## src/rtl/rand_pkg.sv

```systemverilog
// rtl/rand_pkg.sv - shared FSM encoding, LFSR constants and step function
package rand_pkg;

  typedef enum logic [1:0] {
    ST_IDLE    = 2'd0,
    ST_ADVANCE = 2'd1,
    ST_RESP    = 2'd2
  } state_t;

  localparam logic [31:0] LFSR_TAPS    = 32'h80200003;
  localparam logic [31:0] DEFAULT_SEED = 32'h00000001;

  // One step of the right-shifting Galois LFSR.
  function automatic logic [31:0] lfsr_next(input logic [31:0] s);
    return (s >> 1) ^ (s[0] ? LFSR_TAPS : 32'h0);
  endfunction

endpackage

```

## src/rtl/rand_arbiter_if.sv

```systemverilog
// rtl/rand_arbiter_if.sv - request/response and reseed signals of the random-word arbiter
interface rand_arbiter_if #(
  parameter int NUM_REQ = 4
);
  logic [NUM_REQ-1:0] REQ_VALID;
  logic [31:0]        RESP_READ;
  logic [NUM_REQ-1:0] RESP_READ_VALID;
  logic               SEED_WRITE;
  logic [31:0]        SEED_DATA;
  logic               SEED_READY;
  logic               DONE;

  modport master (
    output REQ_VALID, SEED_WRITE, SEED_DATA,
    input  RESP_READ, RESP_READ_VALID, SEED_READY, DONE
  );

  modport slave (
    input  REQ_VALID, SEED_WRITE, SEED_DATA,
    output RESP_READ, RESP_READ_VALID, SEED_READY, DONE
  );
endinterface

```

## src/rtl/rand_lfsr32.sv

```systemverilog
// rtl/rand_lfsr32.sv - 32-bit Galois LFSR with load and advance controls
module rand_lfsr32 import rand_pkg::*; #(
  parameter logic [31:0] SEED = DEFAULT_SEED
) (
  input  logic        CLK,
  input  logic        RESET,
  input  logic        ADVANCE,
  input  logic        LOAD,
  input  logic [31:0] LOAD_DATA,
  output logic [31:0] STATE
);

  // An all-zero state would lock the LFSR, so a zero load falls back to SEED.
  always_ff @(posedge CLK or posedge RESET) begin
    if (RESET) begin
      STATE <= SEED;
    end else if (LOAD) begin
      STATE <= (LOAD_DATA != 32'h0) ? LOAD_DATA : SEED;
    end else if (ADVANCE) begin
      STATE <= lfsr_next(STATE);
    end
  end

endmodule

```

## src/rtl/rand_arbiter.sv

```systemverilog
// rtl/rand_arbiter.sv - round-robin arbiter handing out words from one shared LFSR
module rand_arbiter import rand_pkg::*; #(
  parameter int          NUM_REQ = 4,
  parameter logic [31:0] SEED    = DEFAULT_SEED
) (
  input  logic          CLK,
  input  logic          RESET,
  rand_arbiter_if.slave bus
);

  localparam int W = $clog2(NUM_REQ);

  state_t             state, state_nx;
  logic [W-1:0]       winner, last_winner, pick, cand;
  logic               found, grant, lfsr_load, lfsr_adv;
  logic [NUM_REQ-1:0] win_onehot, candidates;
  logic [31:0]        lfsr_state, resp_word;

  rand_lfsr32 #(.SEED(SEED)) u_lfsr (
    .CLK       (CLK),
    .RESET     (RESET),
    .ADVANCE   (lfsr_adv),
    .LOAD      (lfsr_load),
    .LOAD_DATA (bus.SEED_DATA),
    .STATE     (lfsr_state)
  );

  always_comb begin
    win_onehot         = '0;
    win_onehot[winner] = 1'b1;
  end

  // The winner still holds its request on the edge leaving RESP, so hide it.
  assign candidates = bus.REQ_VALID & ~((state == ST_RESP) ? win_onehot : '0);

  always_comb begin
    found = 1'b0;
    pick  = last_winner;
    cand  = '0;
    for (int i = 1; i <= NUM_REQ; i++) begin
      cand = W'((int'(last_winner) + i) % NUM_REQ);
      if (!found && candidates[cand]) begin
        found = 1'b1;
        pick  = cand;
      end
    end
  end

  always_comb begin
    state_nx  = state;
    grant     = 1'b0;
    lfsr_load = 1'b0;
    lfsr_adv  = 1'b0;
    case (state)
      ST_IDLE: begin
        if (bus.SEED_WRITE) begin
          lfsr_load = 1'b1;
        end else if (found) begin
          grant    = 1'b1;
          state_nx = ST_ADVANCE;
        end
      end
      ST_ADVANCE: begin
        lfsr_adv = 1'b1;
        state_nx = ST_RESP;
      end
      ST_RESP: begin
        if (found) begin
          grant    = 1'b1;
          state_nx = ST_ADVANCE;
        end else begin
          state_nx = ST_IDLE;
        end
      end
      default: state_nx = ST_IDLE;
    endcase
  end

  always_ff @(posedge CLK or posedge RESET) begin
    if (RESET) begin
      state       <= ST_IDLE;
      winner      <= '0;
      last_winner <= W'(NUM_REQ - 1);
      resp_word   <= 32'h0;
    end else begin
      state <= state_nx;
      if (grant) begin
        winner      <= pick;
        last_winner <= pick;
      end
      if (lfsr_adv) begin
        resp_word <= lfsr_next(lfsr_state);
      end
    end
  end

  assign bus.RESP_READ       = resp_word;
  assign bus.RESP_READ_VALID = (state == ST_RESP) ? win_onehot : '0;
  assign bus.SEED_READY      = (state == ST_IDLE);
  assign bus.DONE            = (state == ST_IDLE) && (bus.REQ_VALID == '0);

endmodule

```

## src/flat_wrapper.sv

```systemverilog
// flat-port wrapper written by rule: the top's interface ports become plain ports
module rand_arbiter_flat import rand_pkg::*;
#(
  parameter int          NUM_REQ = 4,
  parameter logic [31:0] SEED    = DEFAULT_SEED
)
  (CLK, RESET, bus_REQ_VALID, bus_SEED_WRITE, bus_SEED_DATA, bus_RESP_READ, bus_RESP_READ_VALID, bus_SEED_READY, bus_DONE);
  rand_arbiter_if #(.NUM_REQ(NUM_REQ)) bus_i ();
  input  logic CLK;
  input  logic RESET;
  input wire logic [$bits(bus_i.REQ_VALID)-1:0] bus_REQ_VALID;
  input wire logic [$bits(bus_i.SEED_WRITE)-1:0] bus_SEED_WRITE;
  input wire logic [$bits(bus_i.SEED_DATA)-1:0] bus_SEED_DATA;
  output wire logic [$bits(bus_i.RESP_READ)-1:0] bus_RESP_READ;
  output wire logic [$bits(bus_i.RESP_READ_VALID)-1:0] bus_RESP_READ_VALID;
  output wire logic [$bits(bus_i.SEED_READY)-1:0] bus_SEED_READY;
  output wire logic [$bits(bus_i.DONE)-1:0] bus_DONE;
  assign bus_i.REQ_VALID = bus_REQ_VALID;
  assign bus_i.SEED_WRITE = bus_SEED_WRITE;
  assign bus_i.SEED_DATA = bus_SEED_DATA;
  assign bus_RESP_READ = bus_i.RESP_READ;
  assign bus_RESP_READ_VALID = bus_i.RESP_READ_VALID;
  assign bus_SEED_READY = bus_i.SEED_READY;
  assign bus_DONE = bus_i.DONE;
  rand_arbiter #(.NUM_REQ(NUM_REQ), .SEED(SEED)) u_core (.CLK(CLK), .RESET(RESET), .bus(bus_i));
endmodule
```

## config.mk

```make
export PLATFORM = asap7
export DESIGN_NAME = rand_arbiter_flat
export DESIGN_NICKNAME = d
export VERILOG_FILES = /design/src/rtl/rand_pkg.sv /design/src/rtl/rand_arbiter_if.sv /design/src/rtl/rand_lfsr32.sv /design/src/rtl/rand_arbiter.sv /design/src/flat_wrapper.sv
export SDC_FILE = /design/constraint.sdc
export NUM_CORES = 1
export LEC_CHECK = 0
export ABC_AREA = 1
export BUFFER_PORTS_ARGS = -buffer_cell BUFx2_ASAP7_75t_R
export CAP_MARGIN = 20
export CORE_MARGIN = 1
export CORE_UTILIZATION = 57
export CORNER = TC
export CTS_BUF_LIST = BUFx16f_ASAP7_75t_R
export DETAILED_ROUTE_END_ITERATION = 16
export PLACE_DENSITY_LB_ADDON = 0.3
export SYNTH_ARGS = -nofsm -noshare
export SYNTH_HDL_FRONTEND = slang
export SYNTH_HIERARCHICAL = 1
export SYNTH_MINIMUM_KEEP_SIZE = 0
export SYNTH_SLANG_ARGS = --single-unit
```

## constraint.sdc

```tcl
# times in ps, capacitances in fF
create_clock -name CLK -period 400 [get_ports CLK]
set_input_delay 20 -clock CLK [delete_from_list [all_inputs] [get_ports CLK]]
set_output_delay 20 -clock CLK [all_outputs]
set_load 1 [all_outputs]
```

==> flow_summary_export.csv, run 1 <==
group,metric,value,unit
place,post_dp_cell_area,66.4,µm²
power_and_ir_drop,ir_worst_vdd,0.00696,V
clock_network,cts.sinks,70,
routing,vias,3861,
clock_network,clk_latency,47,ps
synth,ys_seq_area_share,46.4,%
worst_setup_path,r2r-start,"u_core/state[0]",
place,port_buffers,76,
timing,maxSlewViolCount,0,
hold_path,min_path_type,"in2async",
synth,ys.flop_type,"DFFASRHQNx1",
routing,drtPass1Iterations,4,
final_layout,n_antenna_cell,0,
final_layout,final_common_cell,"BUFx2",
timing,final.min_clock_period,324,ps
floorplan,die_x,12.0,µm
synth,async_flop_share,100,%
synth,ys_top_cells_by_area,"DFFASRHQNx1 (46%), NOR2x1 (10%), AO21x1 (5.8%)",
worst_setup_path,endpoint_kind,"output pin",
timing,final-setup-viol-count,0,
clock_network,cts-buffers-inserted,9,
floorplan,die_h,12.0,µm
worst_setup_path,max_stage_delay,85,ps
worst_setup_path,path_class,"reg2out",
final_layout,drive_above_1_share,27.3,%
floorplan,io_pins,77,
worst_setup_path,path_max_fanout,6,
clock_network,ctsHoldBuffers,0,
worst_setup_path,rr_worst_depth,10,
clock_network,cts_resized,0,
timing,fin_ws,75.9,ps
floorplan,initial_core_util,59.2,%
synth,ys_seq_elements,70,
floorplan,die_area,144,µm²
routing,drcViolationCount,0,
synth,syn-cell-area,57.2,µm²
final_layout,syn2layout_area_growth,21.8,%
worst_setup_path,reg2reg_slack,93,ps
final_layout,nNetsFinal,595,
synth,syn_inst,415,
timing,final_hold_viol_count,0,
timing,tightest_slew,179,ps
floorplan,rows,36,
routing,via_per_inst,6.11,
worst_setup_path,critPathTopFamily,"simple AND/OR/NAND/NOR gates",
clock_network,clk_pin_slew_worst_paths,10,ps
timing,finalClockSkew,3.17,ps
worst_setup_path,path_common_cell,"NOR2x2",
run,cap_viol_max_count,0,
grt,grt_max_degree,37,
synth,ys_warn_count,34,
timing,tns,0,ps
routing,wl,1040,µm
clock_network,cts_tree,"built",
grt,first_global_vias,3808,
synth,synth_top_area_share,46.4,%
routing,drt_first_iter_violations,112,
timing,fin_crit_sh,81.0,%
final_layout,final_cell_mix,"BUFx2 (76), INVx1 (75), DFFASRHQNx1 (70), TIEHIx1 (70), NOR2x1 (67)",
power_and_ir_drop,power_density,18000,mW/mm²
routing,wire_per_inst,1.64,µm
synth,ys_types,28,
floorplan,core-area,96.6,µm²
place,pre_cts_ws,94.3,ps
grt,grt-ovfl-total,0,
clock_network,htreeDepth,3,
worst_setup_path,critPathRequiredTime,380,ps
power_and_ir_drop,power,1260,µW
timing,rsz0062_at_grt,"no",
synth,synth_area_leader_cell,"DFFASRHQNx1",
worst_setup_path,critPathBufInv,2,
timing,max_freq,3.09,GHz
clock_network,cts_setup_buffers,0,
clock_network,clk_path_buf_depth,2,
timing,maxSlewHeadroom,44.2,%
worst_setup_path,critPathSlowestCell,"DFFASRHQNx1",
grt,grt_pass1_wl,1740,µm
worst_setup_path,path_cells,"INVx4 -> NOR2x2 -> NAND2x1 -> AOI21x1 -> NOR2x2 -> NOR2x2 -> AND3x1 -> BUFx2",
place,place_congestion,0.520,
final_layout,nFillCells,498,
worst_setup_path,arrival,304,ps
final_layout,final_area,69.6,µm²
clock_network,cts_root_buffer,"BUFx16f",
worst_setup_path,start_kind,"register",
grt,grt_use_total,8.97,%
worst_setup_path,rr_endpoint,"u_core/last_winner[0]",
power_and_ir_drop,cellLeakagePower,0.0440,µW
worst_setup_path,startpoint,"u_core/state[0]",
synth,syn_avg_cell_area,0.138,µm²
status,status,"finished clean",
place,post-dp-hpwl,796,µm
routing,ant_nets,0,
[worst max-delay path by stage]
stage,slack [ps],end,cells past startpoint
global route,63,bus_DONE,8
finish,76,bus_DONE,8
CTS,77,bus_DONE,7
floorplan,108,u_core/last_winner[0],10
global placement,101,u_core/last_winner[0],10
detailed placement,94,u_core/last_winner[0],10
[layer usage]
layer | up-vias | routed length, µm | global-route usage, % | share of wire [%]
M1 | 1523 | - | - | -
M2 | 2038 | 369 | 19.8 | 36
M3 | 254 | 526 | 18.5 | 51
M4 | 46 | 101 | 2.55 | 9.7
M5 | 0 | 42 | 3.11 | 4.0
M6 | 0 | 0 | 0 | 0
M7 | - | 0 | 0 | 0
[cells by family (layout without fill, tap and decap cells)]
kind of cell	Yosys count	count (layout)	share of synthesized area [%]
AOI/OAI and AO/OA	120	120	23.2
and+or+nand+nor	115	115	18.4
buffers and inverters	101	178	9.85
DFF	70	70	46.4
xor gates and xnor gates	7	7	1.96
other	2	70	0.153
[state kept, by name, summed over array words and instances, names as in the netlist]
signal                cells
u_core/bus.RESP_READ     32
u_core/u_lfsr/STATE      32
u_core/winner             2
u_core/state              2
u_core/last_winner        2
[worst register-to-register path, stage by stage (launching register included)]
cell         delay [ps]
DFFASRHQNx1          85
INVx4                16
NOR2x2               23
NAND2x1              24
AOI21x1              26
NOR2x2               19
NOR2x2               17
INVx2                11
AO21x1               26
AND2x2               25
OAI21x1              13
[report_power, final]
part           total, µW  leakage [µW]  switching (µW)  internal, µW
combinational        611        0.0274             337           274
clock                247       0.00494            89.5           158
sequential           398        0.0116            64.0           334
total               1260        0.0440             490           766
[synth_stat cells, types with 3 or more instances]
cell type	n
BUFx3	3
BUFx2	11
AO22x1	21
NOR2x2	5
XOR2x2	6
AND2x2	17
AO21x1	38
DFFASRHQNx1	70
OAI21x1	20
AO21x2	18
AO221x1	10
INVx2	4
NAND2x1	20
NOR2x1	67
INVx1	74
AOI21x1	11
BUFx6f	5
[area by class of cell]
cell class,count,area (µm²),area share [%]
clock buffers,9,2.89,4.15
well taps,72,2.10,3.02
multi-input cells,242,24.9,35.8
repair buffers,82,6.07,8.71
flip-flops and latches,70,26.5,38.1
inverters,81,3.72,5.34
clock inverters,6,0.365,0.523
tie cells,70,3.06,4.40
[metrics by stage]
| stage | hold slack (ps) | std cells | utilization [%] |
|---|---|---|---|
| after floorplan | 45.3 | 483 | - |
| after global placement | 63.5 | 617 | 68.7 |
| after detailed placement | 63.6 | 617 | 68.7 |
| after CTS | 13.7 | 632 | 72.1 |
| after global routing | 14.8 | 632 | 72.1 |
| final | 11.6 | 632 | 72.1 |
No activity file was read; power rests on OpenSTA's default activity.
==> run 2: changes to the inputs <==
ABC_AREA = 0   (was 1)
CORE_UTILIZATION = 51   (was 57)
clock period = 275 ps   (was 400 ps; I/O delays follow)
==> run 2 against run 1 <==
The run now ends with setup timing unresolved. Combinational power increased by 87%. Clock skew increased by 0.59 ps. Sequential power increased by 61%. Design area increased by 8.2%. Via count increased by 16%. Clock power increased by 48%. Total power increased by 71%. Critical endpoint unchanged. Largest cell class unchanged. Largest power group unchanged. Highest routed layer is now M6.
==> flow_summary_export.csv, run 2 <==
group,metric,value,unit
status,status,"complete, but fails checks",
status,violations,"setup timing",
routing,wl,1240,µm
routing,via_per_inst,6.44,
place,place_congestion,0.537,
clock_network,clk_pin_slew_worst_paths,11,ps
worst_setup_path,start_kind,"register",
final_layout,final_common_cell,"BUFx2",
clock_network,cts-buffers-inserted,9,
timing,maxSlewHeadroom,50.3,%
synth,async_flop_share,100,%
timing,tightest_slew,159,ps
place,port_buffers,76,
clock_network,htreeDepth,3,
final_layout,syn2layout_area_growth,34.0,%
routing,drtPass1Iterations,6,
synth,ys_types,33,
worst_setup_path,endpoint_kind,"output pin",
timing,final_hold_viol_count,0,
grt,grt_pass1_wl,1990,µm
worst_setup_path,critPathRequiredTime,261,ps
power_and_ir_drop,power,2150,µW
power_and_ir_drop,ir_worst_vdd,0.0106,V
synth,ys.flop_type,"DFFASRHQNx1",
final_layout,final_cell_mix,"BUFx2 (106), INVx1 (78), DFFASRHQNx1 (70), TIEHIx1 (70), AO21x1 (66)",
power_and_ir_drop,power_density,28500,mW/mm²
floorplan,core-area,107,µm²
routing,drcViolationCount,0,
clock_network,cts_tree,"built",
final_layout,nNetsFinal,651,
final_layout,drive_above_1_share,43.3,%
floorplan,rows,38,
run,cap_viol_max_count,0,
grt,grt-ovfl-total,0,
place,placed_cells,631,
grt,grt_use_total,10.2,%
place,post_dp_cell_area,67.8,µm²
final_layout,n_antenna_cell,0,
routing,drt_first_iter_violations,107,
grt,grt_max_degree,34,
synth,ys_seq_elements,70,
timing,max_freq,3.34,GHz
worst_setup_path,path_max_fanout,4,
floorplan,die_x,12.5,µm
routing,vias,4465,
timing,rsz0062_at_grt,"yes",
timing,finalClockSkew,3.76,ps
grt,first_global_vias,4324,
floorplan,io_pins,77,
floorplan,die_area,156,µm²
synth,syn_inst,407,
hold_path,min_path_type,"in2async",
timing,final-setup-viol-count,5,
clock_network,clk_path_buf_depth,2,
floorplan,initial_core_util,52.6,%
worst_setup_path,path_class,"reg2out",
synth,syn_avg_cell_area,0.138,µm²
clock_network,cts.sinks,70,
routing,ant_nets,0,
synth,syn-cell-area,56.2,µm²
final_layout,final-instance-count-excl-fill,693,
routing,wire_per_inst,1.79,µm
final_layout,final_area,75.3,µm²
clock_network,cts_root_buffer,"BUFx16f",
floorplan,die_h,12.5,µm
timing,fin_ws,-24.2,ps
synth,synth_common_cells,"INVx1 (79), DFFASRHQNx1 (70), AO21x1 (66)",
synth,synth_area_leader_cell,"DFFASRHQNx1",
timing,fin_crit_sh,109,%
synth,ys_seq_area_share,47.2,%
synth,ys_top_cells_by_area,"DFFASRHQNx1 (47%), AO21x1 (10%), OA211x2 (6.8%)",
clock_network,clk_latency,48,ps
synth,synth_top_area_share,47.2,%
power_and_ir_drop,cellLeakagePower,0.0537,µW
place,post-dp-hpwl,851,µm
synth,yosysMostFrequentCell,"INVx1",
timing,timing.hold.ws,2.74,ps
timing,maxSlewViolCount,0,
worst_setup_path,arrival,285,ps
synth,ys_warn_count,34,
timing,final.min_clock_period,299,ps
## run 2: cell count changes after synthesis, moves of 19 or more
cell	change
OA21x2	+36
AO22x1	-21
OA211x2	+33
OAI21x1	-19
NOR2x1	-64
AO21x1	+28
## run 2: logic make-up (layout without fill, tap and decap cells)
family	Yosys count	count (layout)	synth area share, %
compound gates	154	154	29.3
xor+xnor	7	7	2.02
buf+inv	108	250	10.5
flops	70	70	47.2
other cells	2	70	0.156
simple gates	66	66	10.9
## run 2: what timing repair did
item	in CTS	in global routing
setup endpoints to repair	5	28
hold buffers	31	0
pin swaps	8	0
hold endpoints to repair	31	0
gates cloned	0	1
setup buffers	10	5
gates resized for setup	6	11
## run 2: area by class of cell
cell class / count / area (µm²)
timing repair buffer: 151 / 12.6
tie: 70 / 3.06
inverter: 83 / 3.78
clock buffer: 9 / 2.89
fill: 537 / 31.6
clock inverter: 7 / 0.437
multi-input combinational: 227 / 23.8
sequential: 70 / 26.5
tap: 76 / 2.22
## run 2: critical path, cell delays in order, from the launching register on
cell	delay, ps
DFFASRHQNx1	73
BUFx3	30
OR4x2	49
AOI21x1	18
BUFx3	21
AND3x1	27
BUFx3	19
## run 2: report_power, final
group / switching [µW] / internal (µW)
registers: 87.2 / 553
logic: 519 / 623
clock network: 134 / 231
## run 2: path summary, 6_finish.rpt
kind / slack, ps / to / cells after the start / from
min in group CLK: 5 / u_core/u_lfsr/STATE[2] / 3 / bus_SEED_DATA[2]
max in group asynchronous: 179 / u_core/bus.RESP_READ[30] / 3 / RESET
worst min-delay path: 3 / u_core/u_lfsr/STATE[10] / 2 / RESET
worst max register to register: -20 / u_core/last_winner[0] / 6 / u_core/winner[0]
worst max-delay path: -24 / bus_DONE / 6 / u_core/winner[0]
worst min register to register: 77 / u_core/bus.RESP_READ[11] / 2 / u_core/u_lfsr/STATE[12]
## run 2: through the flow
step | setup TNS [ps] | setup slack, ps | util, %
after floorplan | -674 | -24.9 | -
after global placement | -10.9 | -7.47 | 63.4
after detailed placement | -35.3 | -13.0 | 63.4
after CTS | -57.9 | -17.4 | 69.5
after global routing | -120 | -28.9 | 70.4
final | -88.8 | -24.2 | 70.4
## run 2: metal layers
layer | track usage, % | vias up | wire [µm]
M1 | - | 1691 | -
M5 | 4.25 | 4 | 58
M7 | 0 | - | 0
M6 | 0 | 0 | 3
M4 | 2.59 | 61 | 140
M3 | 20.9 | 321 | 622
M2 | 22.2 | 2388 | 418
